## src/rtl/spi_slave.sv

```systemverilog
// rtl/spi_slave.sv - SPI mode 0 byte slave with synchronized inputs and a one-byte transmit buffer
module spi_slave #(
    parameter int SYNC_STAGES = 2
) (
    input  logic       i_clock_in,
    input  logic       i_rs,
    input  logic       i_sclk,
    input  logic       i_mosi,
    input  logic       i_cs,
    output logic       o_miso,
    input  logic [7:0] i_tx_data,
    input  logic       i_tx_load,
    output logic       o_tx_ready,
    output logic [7:0] o_rx_data,
    output logic       o_rx_valid,
    output logic       o_tx_underrun,
    output logic       o_busy
);

    typedef enum logic {ST_IDLE, ST_ACTIVE} state_t;

    logic [SYNC_STAGES-1:0] r_sclk_sync;
    logic [SYNC_STAGES-1:0] r_mosi_sync;
    logic [SYNC_STAGES-1:0] r_cs_sync;
    logic                   r_sclk_d;
    logic                   r_cs_d;

    state_t     r_state;
    state_t     w_state_next;
    logic [2:0] r_bit_cnt;
    logic [7:0] r_rx_sr;
    logic [7:0] r_tx_sr;
    logic [7:0] r_buf;
    logic       r_buf_full;
    logic       r_byte_done;
    logic [7:0] r_rx_data;
    logic       r_rx_valid;
    logic       r_tx_underrun;

    logic w_sclk;
    logic w_mosi;
    logic w_cs;
    logic w_sclk_rise;
    logic w_sclk_fall;
    logic w_cs_rise;
    logic w_cs_fall;
    logic w_frame_start;
    logic w_abort;
    logic w_active_ok;
    logic w_sample;
    logic w_fall;
    logic w_byte_start;
    logic w_shift;

    // Synchronizers reset to the bus idle levels so reset never fabricates an edge.
    always_ff @(posedge i_clock_in) begin
        if (i_rs) begin
            r_sclk_sync <= '0;
            r_mosi_sync <= '1;
            r_cs_sync   <= '1;
            r_sclk_d    <= 1'b0;
            r_cs_d      <= 1'b1;
        end else begin
            r_sclk_sync <= {r_sclk_sync[SYNC_STAGES-2:0], i_sclk};
            r_mosi_sync <= {r_mosi_sync[SYNC_STAGES-2:0], i_mosi};
            r_cs_sync   <= {r_cs_sync[SYNC_STAGES-2:0], i_cs};
            r_sclk_d    <= r_sclk_sync[SYNC_STAGES-1];
            r_cs_d      <= r_cs_sync[SYNC_STAGES-1];
        end
    end

    assign w_sclk      = r_sclk_sync[SYNC_STAGES-1];
    assign w_mosi      = r_mosi_sync[SYNC_STAGES-1];
    assign w_cs        = r_cs_sync[SYNC_STAGES-1];
    assign w_sclk_rise = w_sclk & ~r_sclk_d;
    assign w_sclk_fall = ~w_sclk & r_sclk_d;
    assign w_cs_rise   = w_cs & ~r_cs_d;
    assign w_cs_fall   = ~w_cs & r_cs_d;

    always_ff @(posedge i_clock_in) begin
        if (i_rs) begin
            r_state <= ST_IDLE;
        end else begin
            r_state <= w_state_next;
        end
    end

    always_comb begin
        w_state_next = r_state;
        case (r_state)
            ST_IDLE:   if (w_cs_fall) w_state_next = ST_ACTIVE;
            ST_ACTIVE: if (w_cs_rise) w_state_next = ST_IDLE;
            default:   w_state_next = ST_IDLE;
        endcase
    end

    // A cs rise wins over any sclk edge decoded in the same cycle.
    assign w_frame_start = (r_state == ST_IDLE) && w_cs_fall;
    assign w_abort       = (r_state == ST_ACTIVE) && w_cs_rise;
    assign w_active_ok   = (r_state == ST_ACTIVE) && !w_cs_rise;
    assign w_sample      = w_active_ok && w_sclk_rise;
    assign w_fall        = w_active_ok && w_sclk_fall;
    assign w_byte_start  = w_frame_start || (w_fall && r_byte_done);
    assign w_shift       = w_fall && !r_byte_done;

    always_ff @(posedge i_clock_in) begin
        if (i_rs) begin
            r_bit_cnt     <= 3'd0;
            r_rx_sr       <= 8'h00;
            r_tx_sr       <= 8'h00;
            r_buf         <= 8'h00;
            r_buf_full    <= 1'b0;
            r_byte_done   <= 1'b0;
            r_rx_data     <= 8'h00;
            r_rx_valid    <= 1'b0;
            r_tx_underrun <= 1'b0;
        end else begin
            r_rx_valid    <= 1'b0;
            r_tx_underrun <= 1'b0;

            if (w_byte_start) begin
                if (r_buf_full) begin
                    r_tx_sr <= r_buf;
                end else begin
                    r_tx_sr       <= 8'h00;
                    r_tx_underrun <= 1'b1;
                end
            end else if (w_shift) begin
                r_tx_sr <= {r_tx_sr[6:0], 1'b0};
            end

            // A load coinciding with a byte start only lands if the buffer was empty.
            if (w_byte_start && r_buf_full) begin
                r_buf_full <= 1'b0;
            end else if (i_tx_load && !r_buf_full) begin
                r_buf      <= i_tx_data;
                r_buf_full <= 1'b1;
            end

            if (w_abort || w_frame_start) begin
                r_bit_cnt   <= 3'd0;
                r_rx_sr     <= 8'h00;
                r_byte_done <= 1'b0;
            end else if (w_sample) begin
                r_rx_sr   <= {r_rx_sr[6:0], w_mosi};
                r_bit_cnt <= r_bit_cnt + 3'd1;
                if (r_bit_cnt == 3'd7) begin
                    r_rx_data   <= {r_rx_sr[6:0], w_mosi};
                    r_rx_valid  <= 1'b1;
                    r_byte_done <= 1'b1;
                end
            end else if (w_byte_start) begin
                r_byte_done <= 1'b0;
            end
        end
    end

    assign o_miso        = (r_state == ST_IDLE) ? 1'b1 : r_tx_sr[7];
    assign o_tx_ready    = ~r_buf_full;
    assign o_rx_data     = r_rx_data;
    assign o_rx_valid    = r_rx_valid;
    assign o_tx_underrun = r_tx_underrun;
    assign o_busy        = ~w_cs;

endmodule

```

## config.mk

```make
export PLATFORM = ihp-sg13g2
export DESIGN_NAME = spi_slave
export DESIGN_NICKNAME = d
export VERILOG_FILES = /design/src/rtl/spi_slave.sv
export SDC_FILE = /design/constraint.sdc
export NUM_CORES = 1
export LEC_CHECK = 0
export BUFFER_PORTS_ARGS = -buffer_cell sg13g2_buf_4
export CAP_MARGIN = 5
export CORE_MARGIN = 25
export CORE_UTILIZATION = 30
export CTS_CLUSTER_SIZE = 5
export DETAILED_ROUTE_END_ITERATION = 8
export SYNTH_ARGS = -nofsm -noshare
export SYNTH_HDL_FRONTEND = slang
export SYNTH_SLANG_ARGS = --single-unit
```

## constraint.sdc

```tcl
create_clock -name i_clock_in -period 1.1 [get_ports i_clock_in]
set_input_delay 0.11 -clock i_clock_in [delete_from_list [all_inputs] [get_ports i_clock_in]]
set_output_delay 0.11 -clock i_clock_in [all_outputs]
set_load 0.02 [all_outputs]
```

[Word level (Yosys, flattened, before mapping)]
Cells that the tools add are included.
Operators by class
  add/sub/neg operators: 1
  equal/unequal tests: 2
  mux-type cells: 12
  bitwise gates (word level): 14
  reduce and logical (&&, ||, !) cells: 23
Operators with widths (number)
  $mux 8: 3
  $not 1->1: 10
  $logic_and 1x1->1: 9
  $mux 1: 8
  $reduce_or 2->1: 3
  $and 1x1->1: 4
  $reduce_and 2->1: 2
  $reduce_bool 2->1: 2
  $add 3x1->3 const B: 1
  $eq 3x3->1 const B: 1
  $logic_not 1->1: 3
  $reduce_and 3->1: 1
  $reduce_or 3->1: 1
  $logic_or 1x1->1: 2
  $ne 2x1->1 const B: 1
  $pmux 1 s2: 1
Word-level totals
  register bits after elaboration: 47
  word-level logic and storage cells: 67

[Logic depth before layout (Yosys ltp)]
Gate-level depths: netlist of the first run.
  depth after elaboration: 10
  mapped depth: 6
  mapped depth without buffers: 5

[Least setup slack after synthesis of the first run]
OpenSTA, ideal clock, no wires.
  kind: reg-to-reg
  start: reg r_state
  end: reg r_byte_done
  arrival: 798 ps
  data required time: 980 ps
  path slack: 182 ps
  stages on the path, launching flop included: 7
  buffers on the path: 1
  period minus slack after synthesis: 918 ps
  cells stage by stage: dfrbpq_1 > nand2_1 > nor3_2 > nand4_1 > buf_4 > mux2_1 > nor2_2
Between the ends
  longest elaborated chain between the ends: 6
  elaborated cells on any way between the ends: 14
RTL lines
  start, declared: line 28  | state_t r_state;
  start signal, assigned: line 84  | r_state <= w_state_next;
  $logic_and 1x1->1: line 100  | assign w_active_ok = (r_state == ST_ACTIVE) && !w_cs_rise;
  $logic_and 1x1->1: line 102  | assign w_fall = w_active_ok && w_sclk_fall;
  $logic_and 1x1->1: line 103  | assign w_byte_start = w_frame_start || (w_fall && r_byte_done);
  $logic_or 1x1->1: line 103
  $reduce_bool 2->1 (no line)
  $reduce_and 2->1 (no line)
  end signal, assigned: line 113  | r_byte_done <= 1'b0;
  end signal, assigned: line 143  | r_byte_done <= 1'b0;
  end signal, assigned: line 150  | r_byte_done <= 1'b1;
  end, declared: line 35  | logic r_byte_done;
Parallel ways exist; a longest one is shown, timed or not.
A chain may end at the register's enable or synchronous reset.

[Final worst setup path of the first run]
  start: reg r_cs_d
  end: reg r_byte_done
Between the ends
  longest elaborated chain between the ends: 9
  elaborated cells on any way between the ends: 17
RTL lines
  start, declared: line 26  | logic r_cs_d;
  start signal, assigned: line 68  | r_cs_d <= r_cs_sync[SYNC_STAGES-1];
  $not 1->1: line 77  | assign w_cs_rise = w_cs & ~r_cs_d;
  $and 1x1->1: line 77
  $logic_not 1->1: line 100
  $logic_and 1x1->1: line 100
  $logic_and 1x1->1: line 102
  $logic_and 1x1->1: line 103
  $logic_or 1x1->1: line 103
  $reduce_bool 2->1 (no line)
  $reduce_and 2->1 (no line)
Parallel ways exist; a longest one is shown, timed or not.

==> results of run 1 <==
[routing by layer]
layer   vias to the layer above  routed length (µm)
Metal2                      617                3200
Metal3                       18                2620
Metal5                        -                   0
Metal4                        0                  51
Metal1                      838                   -
[flip-flops by register name (all words and copies together), names as in the netlist]
signal	cells
o_rx_data	8
r_buf	8
r_tx_sr	8
r_rx_sr	7
r_bit_cnt	3
r_cs_sync	2
r_mosi_sync	2
r_sclk_sync	2
o_rx_valid	1
o_tx_underrun	1
r_buf_full	1
r_byte_done	1
r_cs_d	1
r_sclk_d	1
r_state	1
[path summary, 6_finish.rpt]
check                               to  slack [ns]  cells after the start
max           r_byte_done$_SDFFE_PP0P_        0.10                      5
min              o_rx_valid$_SDFF_PP0_        0.04                      2
max reg2reg   r_byte_done$_SDFFE_PP0P_        0.10                      5
min reg2reg  r_sclk_sync[1]$_SDFF_PP0_        0.27                      1
[cell usage in the layout (no fill, tap or decap)]
master         count
xor2_1             2
a21oi_1           27
buf_4             36
nand2_1           52
dfrbpq_1          46
and4_2             1
nor3_2             1
a21oi_2            1
o21ai_1            1
dlygate4sd3_1      1
buf_2              3
nor3_1             9
mux2_1             1
xnor2_1            1
tiehi             47
or2_1              6
nand2b_1           3
dfrbpq_2           1
or3_1              2
buf_1              9
nand3_1            1
nand4_1            1
a221oi_1           7
nor2b_1            6
inv_1              3
nor4_1             1
nor2_2             3
and2_1             1
nor2_1            12
nand2b_2           1
[kinds of logic (layout without fill, tap and decap cells)]
logic type             count (synthesis)  in the layout
AO/OA/AOI/OAI                         36             36
XOR/XNOR                               3              3
buffers and inverters                 14             52
flip-flops                            47             47
multiplexers                           1              1
other                                  1             47
AND/OR/NAND/NOR                      100            100
[critical path: stages, from the launching register on]
cell and delay (ns):
dfrbpq_1 0.21, nor2b_1 0.16, and2_1 0.15, or2_1 0.19, mux2_1 0.15, nor2_2 0.03
[area by class of cell]
cell class                      count  area [µm²]  share of cell area (%)
Inverter                            2        10.9                   0.239
Clock buffer                        9         131                    2.87
Clock inverter                      1        5.44                   0.120
Multi-Input combinational cell    140        1260                    27.7
Tie cell                           47         341                    7.49
Sequential cell                    47        2300                    50.6
Timing Repair Buffer               40         501                    11.0
[what timing repair did]
item | 4_1_cts | 5_1_grt
hold buffers | 0 | 1
hold endpoints to repair | 0 | 1
setup endpoints to repair | 0 | 26
setup buffers | 0 | 0
gates resized for setup | 0 | 7
[stage by stage]
stage	area [µm²]	power, µW	setup TNS [ns]
global route	4550	3290	-0.00845
detailed placement	4380	2540	0
finish	4550	3170	0
floorplan	4010	2480	0
global placement	4380	2540	0
CTS	4510	3200	0
[power groups by stage]
stage	combinational, µW	clock, µW	sequential [µW]
after global routing	178	753	2360
after global placement	148	0	2390
after detailed placement	149	0	2390
after CTS	150	689	2360
final	155	655	2360
after floorplan	94.3	0	2390
==> out/results.ini, run 1 <==
[clock_network]
numClockSinks=47
cts_tree=built
clk_pin_slew_ns=0.04
clock_path_buffers=2
root_buffer=buf_4
clock_latency_ns=0.23
cts_buffers=9
htree_levels=3

[sta]
drv_fanout=0
worst_slack_ns=0.101
finalClockSkew_ns=0.00316
min_period_ns=0.999
clock.fmax_ghz=1.00
fin_crit_sh_pct=90.8
slew-limit-headroom_pct=87.2
drv_slew=0
whs_ns=0.0357
setup_viol_count_final=0
tightestPinTransition_ns=0.320
finalHoldViolCount=0

[power]
vdd_ir_drop_max_uv=6040
clockPowerShare_pct=20.6
switching_share_pct=14.4
seq_power_share_pct=74.5
power.share.combinational_pct=4.9
leakage_uw=0.460
internal_power_uw=2710
power_density_mw_per_mm2=697
p_sw_uw=458

[yosys]
synth_top_cells_by_count=nand2_1 (52), dfrbpq_1 (47), a21oi_1 (28)
synthTopCellsByArea=dfrbpq_1 (63%), nand2_1 (10%), a21oi_1 (6.9%), a221oi_1 (2.8%), nor2_1 (2.6%)
yosysTopAreaCell=dfrbpq_1
yosys.area_share.simple_pct=22.2
post_synth_inst_count=202
synth.most_common_cell=nand2_1
ys_seq_area_share_pct=62.7
syn_area_mm2=0.00367
avgSynthCellArea_um2=18.2
synthFlopType=dfrbpq_1
synth.top_cell.area_share_pct=62.7
synth_compound_area_share_pct=9.93
synth_warnings=1
synth.area.mux_share_pct=0.494
synthXorXnorAreaFrac_pct=1.19
synth_seq_cells=47
synth_comb_area_leader=simple AND/OR/NAND/NOR gates
yosysUniqueCellTypes=26

[detailed_routing]
ant_nets=0
wire_per_inst_um=20.5
routed_via_density=5.15
drc=0
totalWireLength_mm=5.86
num_vias=1473
drt_iter0_drc=51
first_pass_iters=4

[finish]
post-route-util_pct=39.1
insertedDiodeCount=0
drive_above_1_share_pct=16.4
fillerInstances=735
nNetsFinal=301
area_growth_pct=24.0
final_cells=286

[hold_path]
hold_path.startpoint=i_rs
holdCritPathClass=input pin to register

[die]
die_h_um=161
die_x_um=161
tap_cells=0
start_util_pct=31.6
die_area_mm2=0.0258
core-area_mm2=0.0116
ios=27
rows=28

[placed_design]
port_buffers=26
place_ws_ns=0.0403
placed_cells=275
gp_congestion=0.482
dp_hpwl_mm=4.52

[global_routing]
gr-usage-metal3_pct=5.27
track_usage_pct=3.41
grt_use_metal2_pct=8.76
grt_max_degree=9
grt_util_metal4_pct=0
first_global_vias=1581
overflow=0
antenna_found_initial=0
grt_pass1_wl_mm=9.70
grt.busiest_layer=Metal2

[setup_path]
worstPathArrival_ns=1.12
end_kind=register
start_kind=register
worstReg2RegStart=r_cs_d$_SDFF_PP1_
worst_ep_required_time_ns=1.22
critPathLaunch=r_cs_d$_SDFF_PP1_
critPathMaxFanout=8
critPathKind=register to register

[run_status]
outcome=completed

[flow_run]
cap_viol_max_count=0

(Power assumes the default switching activity.)
==> run 2, diff against run 1 <==
- HOLD_SLACK_MARGIN: not set -> 0.02
- MAX_ROUTING_LAYER: not set -> Metal4
==> run 2 against run 1 <==
  * Utilization did not move
  * Highest routed layer unchanged
  * Count of clock-buffer cells in the layout stayed put
  * Die area is the same
==> out/results.ini, run 2 (synthesis gave the netlist of run 1 again) <==
[power]
vdd_ir_drop_max_uv=6090  ; was 6040 µV
leakage_uw=0.460  ; unchanged
power_density_mw_per_mm2=697  ; about the same

[hold_path]
holdCritPathClass=input pin to register  ; unchanged
holdPathEnd=o_rx_valid$_SDFF_PP0_  ; unchanged
hold_path.startpoint=i_rs  ; unchanged
hold_depth=2  ; unchanged

[detailed_routing]
ant_nets=0  ; unchanged
totalWireLength_mm=5.85  ; was 5.86 mm
drt_iter0_drc=90  ; was 51
wire_per_inst_um=20.5  ; about the same
first_pass_iters=4  ; unchanged
routed_via_density=5.25  ; was 5.15
top_layer_used=Metal4  ; unchanged
num_vias=1501  ; was 1473
metal2_length_mm=3.12  ; was 3.20 mm
dr_wl_metal3_mm=2.62  ; about the same
dr_wl_metal4_um=112  ; was 51 µm
drc=0  ; unchanged

[finish]
fillerInstances=735  ; unchanged
nNetsFinal=301  ; unchanged
layout_commonest_cell=nand2_1  ; unchanged
area_growth_pct=24.0  ; unchanged
drive_above_1_share_pct=16.4  ; unchanged
layout_common_cells=nand2_1 (52), tiehi (47), dfrbpq_1 (46), buf_4 (36), a21oi_1 (27)  ; unchanged
insertedDiodeCount=0  ; unchanged

[setup_path]
crit_chain=nor2b_1 > and2_1 > or2_1 > mux2_1 > nor2_2  ; unchanged
r2r_setup_slack_ns=0.10  ; about the same
critPathKind=register to register  ; unchanged
end_kind=register  ; unchanged
worstPathArrival_ns=1.12  ; about the same
worst_ep_required_time_ns=1.22  ; about the same
cp_slowest_stage_delay_ns=0.21  ; about the same
critPathMaxFanout=8  ; unchanged
worstReg2RegStart=r_cs_d$_SDFF_PP1_  ; unchanged
rr_endpoint=r_byte_done$_SDFFE_PP0P_  ; unchanged
start_kind=register  ; unchanged
critPathSlowestCell=dfrbpq_1  ; unchanged
reg2regPathDepth=5  ; unchanged

[clock_network]
htree_levels=3  ; unchanged
root_buffer=buf_4  ; unchanged
clk_pin_slew_ns=0.04  ; about the same
clock_latency_ns=0.23  ; about the same
cts_setup_buffers=0  ; unchanged
cts_tree=built  ; unchanged
numClockSinks=47  ; unchanged
cts_buffers=9  ; unchanged
clock_path_buffers=2  ; unchanged

[die]
die_area_mm2=0.0258  ; unchanged
start_util_pct=31.6  ; unchanged
die_x_um=161  ; unchanged
die_h_um=161  ; unchanged
ios=27  ; unchanged
rows=28  ; unchanged
core-area_mm2=0.0116  ; unchanged
tap_cells=0  ; unchanged

[sta]
finalClockSkew_ns=0.00289  ; was 0.00316 ns
min_period_ns=0.996  ; was 0.999 ns
whs_ns=0.0337  ; was 0.0357 ns
fin_tns_setup_ns=0  ; unchanged
fin_crit_sh_pct=90.5  ; was 90.8%
drv_slew=0  ; unchanged
finalHoldViolCount=0  ; unchanged
slew-limit-headroom_pct=87.5  ; was 87.2%
setup_viol_count_final=0  ; unchanged
clock.fmax_ghz=1.00  ; about the same
tightestPinTransition_ns=0.315  ; was 0.320 ns
drv_fanout=0  ; unchanged

[global_routing]
first_global_vias=1599  ; was 1581
antenna_found_initial=0  ; unchanged
overflow=0  ; unchanged
grt_pass1_wl_mm=9.73  ; was 9.70 mm
track_usage_pct=4.73  ; was 3.41%
grt_max_degree=9  ; unchanged

[run_status]
outcome=completed  ; unchanged

[placed_design]
dp_hpwl_mm=4.52  ; unchanged
port_buffers=26  ; unchanged
gp_congestion=0.593  ; was 0.482

[flow_run]
cap_viol_max_count=0  ; unchanged

-- run 2: worst max-delay path by stage --
stage	end	start
global placement	r_tx_sr[1]$_SDFFE_PP0P_	r_cs_sync[1]$_SDFF_PP1_
floorplan	r_byte_done$_SDFFE_PP0P_	r_state$_SDFF_PP0_
detailed placement	r_tx_sr[1]$_SDFFE_PP0P_	r_cs_sync[1]$_SDFF_PP1_
global route	r_tx_sr[2]$_SDFFE_PP0P_	r_cs_d$_SDFF_PP1_
CTS	r_tx_sr[1]$_SDFFE_PP0P_	r_cs_sync[1]$_SDFF_PP1_
finish	r_byte_done$_SDFFE_PP0P_	r_cs_d$_SDFF_PP1_
-- run 2: stage by stage --
step           total power, µW  cells  utilization [%]  cell area (µm²)  setup slack [ns]
2_1_floorplan             2480    248                -             4010             0.182
3_3_place_gp              2540    275             37.6             4380            0.0532
3_5_place_dp              2540    275             37.6             4380            0.0403
4_1_cts                   3200    286             38.9             4530            0.0223
5_1_grt                   3290    286             39.1             4550          -0.00849
6_report                  3170    286             39.1             4550             0.104
-- run 2: worst max-delay path: cells and delay by family, from the launching register on --
kind	cells	cell delay, ns
multiplexers	1	0.15
AND/OR/NAND/NOR	4	0.53
flip-flops	1	0.21
-- run 2: final cells by class --
cell class              count  area (µm²)  area share, %
clock buffers               9         131           2.87
clock inverters             1        5.44          0.120
inverters                   2        10.9          0.239
multi-input cells         140        1260           27.7
flip-flops and latches     47        2300           50.6
tie cells                  47         341           7.49
repair buffers             40         501           11.0
-- run 2: per-layer routing --
metal	up-vias	GRT usage (%)
Metal1	838	-
Metal2	641	8.83
Metal3	22	5.20
Metal4	0	0
Metal5	-	-
-- run 2: where the power goes --
part	internal [µW]	switching [µW]	total (µW)
logic	66.1	88.7	155
registers	2340	17.5	2360
clock network	303	354	657
-- run 2: repair_timing --
action,CTS,global route
endpoints found under the hold margin,1,0
setup endpoints to repair,0,26
resized for setup,0,7
hold buffers,1,0
==> run 3, diff against run 2 <==
- SETUP_SLACK_MARGIN: not set -> 0.15
==> run 3 against run 2 <==
  * Final cell count is 4.2% higher
  * Clock power fell by 0.6%
  * Sequential share of layout area fell by 2.4 points
  * Clock skew is essentially flat
  * Sequential cell count did not move
  * First-iteration DRC count fell by 31%
  * Global-route usage rose by 0.11 points
  * Worst setup slack improved by 0.042 ns
  * Power up 0.42%
  * Design area grew 5.2%
  * Register-to-register slack gained 0.04 ns
  * Largest cell class unchanged
==> out/results.ini, run 3 (synthesis gave the netlist of run 1 again) <==
[run_status]
outcome=completed  ; unchanged

[finish]
drive_above_1_share_pct=26.5  ; was 16.4%
insertedDiodeCount=0  ; unchanged
fillerInstances=723  ; was 735
layout_commonest_cell=tiehi  ; was nand2_1
layout_common_cells=tiehi (47), dfrbpq_1 (44), buf_4 (38), nand2_1 (37), a21oi_1 (20)  ; was nand2_1 (52), tiehi (47), dfrbpq_1 (46), buf_4 (36), a21oi_1 (27)
nNetsFinal=313  ; was 301
multi_input_comb_area_mm2=0.00136  ; was 0.00126 mm²
seq_area_mm2=0.00231  ; was 0.00230 mm²
area_growth_pct=30.4  ; was 24.0%

[clock_network]
cts_buffers=9  ; unchanged
numClockSinks=47  ; unchanged
clock_latency_ns=0.23  ; about the same
htree_levels=3  ; unchanged
root_buffer=buf_4  ; unchanged
cts_tree=built  ; unchanged
clk_pin_slew_ns=0.05  ; was 0.04 ns
clock_path_buffers=2  ; unchanged

[global_routing]
antenna_found_initial=0  ; unchanged
grt_max_degree=9  ; unchanged
first_global_vias=1633  ; was 1599
overflow=0  ; unchanged
track_usage_pct=4.83  ; was 4.73%
grt_pass1_wl_mm=9.97  ; was 9.73 mm

[setup_path]
reg2regPathDepth=6  ; was 5
critPathMaxFanout=8  ; unchanged
end_kind=register  ; unchanged
worst_ep_required_time_ns=1.20  ; was 1.22 ns
r2r_setup_slack_ns=0.15  ; was 0.10 ns
worstReg2RegStart=r_cs_sync[1]$_SDFF_PP1_  ; was r_cs_d$_SDFF_PP1_
worstPathArrival_ns=1.06  ; was 1.12 ns
critPathKind=register to register  ; unchanged
critPathLaunch=r_cs_sync[1]$_SDFF_PP1_  ; was r_cs_d$_SDFF_PP1_
start_kind=register  ; unchanged
rr_endpoint=o_rx_data[2]$_SDFFE_PP0P_  ; was r_byte_done$_SDFFE_PP0P_

[sta]
fin_crit_sh_pct=86.6  ; was 90.5%
grt_setup_unrepaired=yes
tightestPinTransition_ns=0.315  ; about the same
min_period_ns=0.953  ; was 0.996 ns
drv_slew=0  ; unchanged
finalClockSkew_ns=0.00305  ; was 0.00289 ns
slew-limit-headroom_pct=87.5  ; about the same
fin_tns_setup_ns=0  ; unchanged
worst_slack_ns=0.147  ; was 0.104 ns
clock.fmax_ghz=1.05  ; was 1.00 GHz
setup_viol_count_final=0  ; unchanged
drv_fanout=0  ; unchanged
finalHoldViolCount=0  ; unchanged

[detailed_routing]
ant_nets=0  ; unchanged
drc=0  ; unchanged
metal2_length_mm=3.34  ; was 3.12 mm
totalWireLength_mm=6.11  ; was 5.85 mm
wire_per_inst_um=20.5  ; about the same
num_vias=1515  ; was 1501
top_layer_used=Metal4  ; unchanged
dr_wl_metal3_mm=2.65  ; was 2.62 mm
drt_iter0_drc=62  ; was 90
first_pass_iters=4  ; unchanged
routed_via_density=5.08  ; was 5.25
dr_wl_metal4_um=116  ; was 112 µm

[placed_design]
place_ws_ns=0.0403  ; unchanged
port_buffers=26  ; unchanged
dp_hpwl_mm=4.52  ; unchanged
gp_congestion=0.593  ; unchanged

[power]
power_uw=3190  ; was 3170 µW
power_density_mw_per_mm2=666  ; was 697 mW/mm²
vdd_ir_drop_max_uv=3950  ; was 6090 µV
leakage_uw=0.448  ; was 0.460 µW

[die]
die_area_mm2=0.0258  ; unchanged
ios=27  ; unchanged
die_x_um=161  ; unchanged
start_util_pct=31.6  ; unchanged
core-area_mm2=0.0116  ; unchanged
rows=28  ; unchanged
die_h_um=161  ; unchanged
tap_cells=0  ; unchanged

[hold_path]
hold_path.startpoint=i_tx_data[1]  ; was i_rs
holdPathEnd=r_buf[1]$_SDFFE_PP0P_  ; was o_rx_valid$_SDFF_PP0_
holdCritPathClass=input pin to register  ; unchanged
hold_depth=3  ; was 2

[flow_run]
cap_viol_max_count=0  ; unchanged

[run 3: critical path: stages (launching register included)]
cell and delay (ns):
dfrbpq_2 0.20, nor2b_2 0.10, nor3_2 0.12, and4_2 0.19, buf_8 0.10, nand2_2 0.06, a21oi_2 0.06
[run 3: repair_timing]
action	in CTS	in global routing
pin swaps	5	15
setup buffers	6	5
hold endpoints to repair	1	1
setup endpoints to repair	27	29
hold buffers	1	1
gates resized for setup	11	27
[run 3: final cells by class]
cell class,instances,share of cell area [%]
clock inverters,1,0.114
tie cells,47,7.12
flip-flops and latches,47,48.2
repair buffers,52,13.1
clock buffers,9,2.73
inverters,2,0.265
multi-input cells,140,28.5
[run 3: report_power, final]
part	internal (µW)	switching, µW	total, µW
sequential	2350	18.2	2360
clock	303	350	653
combinational	75.1	95.0	170
total	2720	463	3190
[run 3: layer usage]
metal,vias up,GRT usage (%)
Metal1,862,-
Metal2,634,9.13
Metal3,19,5.24
Metal4,0,0
Metal5,-,-
[run 3: stage by stage]
step	util [%]	hold slack [ns]	instances	area (µm²)
global route	41.2	0.0242	298	4790
floorplan	-	0.200	248	4010
CTS	39.6	0.0269	292	4610
detailed placement	37.6	0.256	275	4380
global placement	37.6	0.247	275	4380
finish	41.2	0.0471	298	4790
[run 3: how the worst max path moves through the flow]
stage,to,slack [ns]
3_3_place_gp,r_tx_sr[1]$_SDFFE_PP0P_,0.05
4_1_cts,o_rx_data[1]$_SDFFE_PP0P_,0.15
2_1_floorplan,r_byte_done$_SDFFE_PP0P_,0.18
5_1_grt,r_tx_sr[2]$_SDFFE_PP0P_,0.09
3_5_place_dp,r_tx_sr[1]$_SDFFE_PP0P_,0.04
6_report,o_rx_data[2]$_SDFFE_PP0P_,0.15
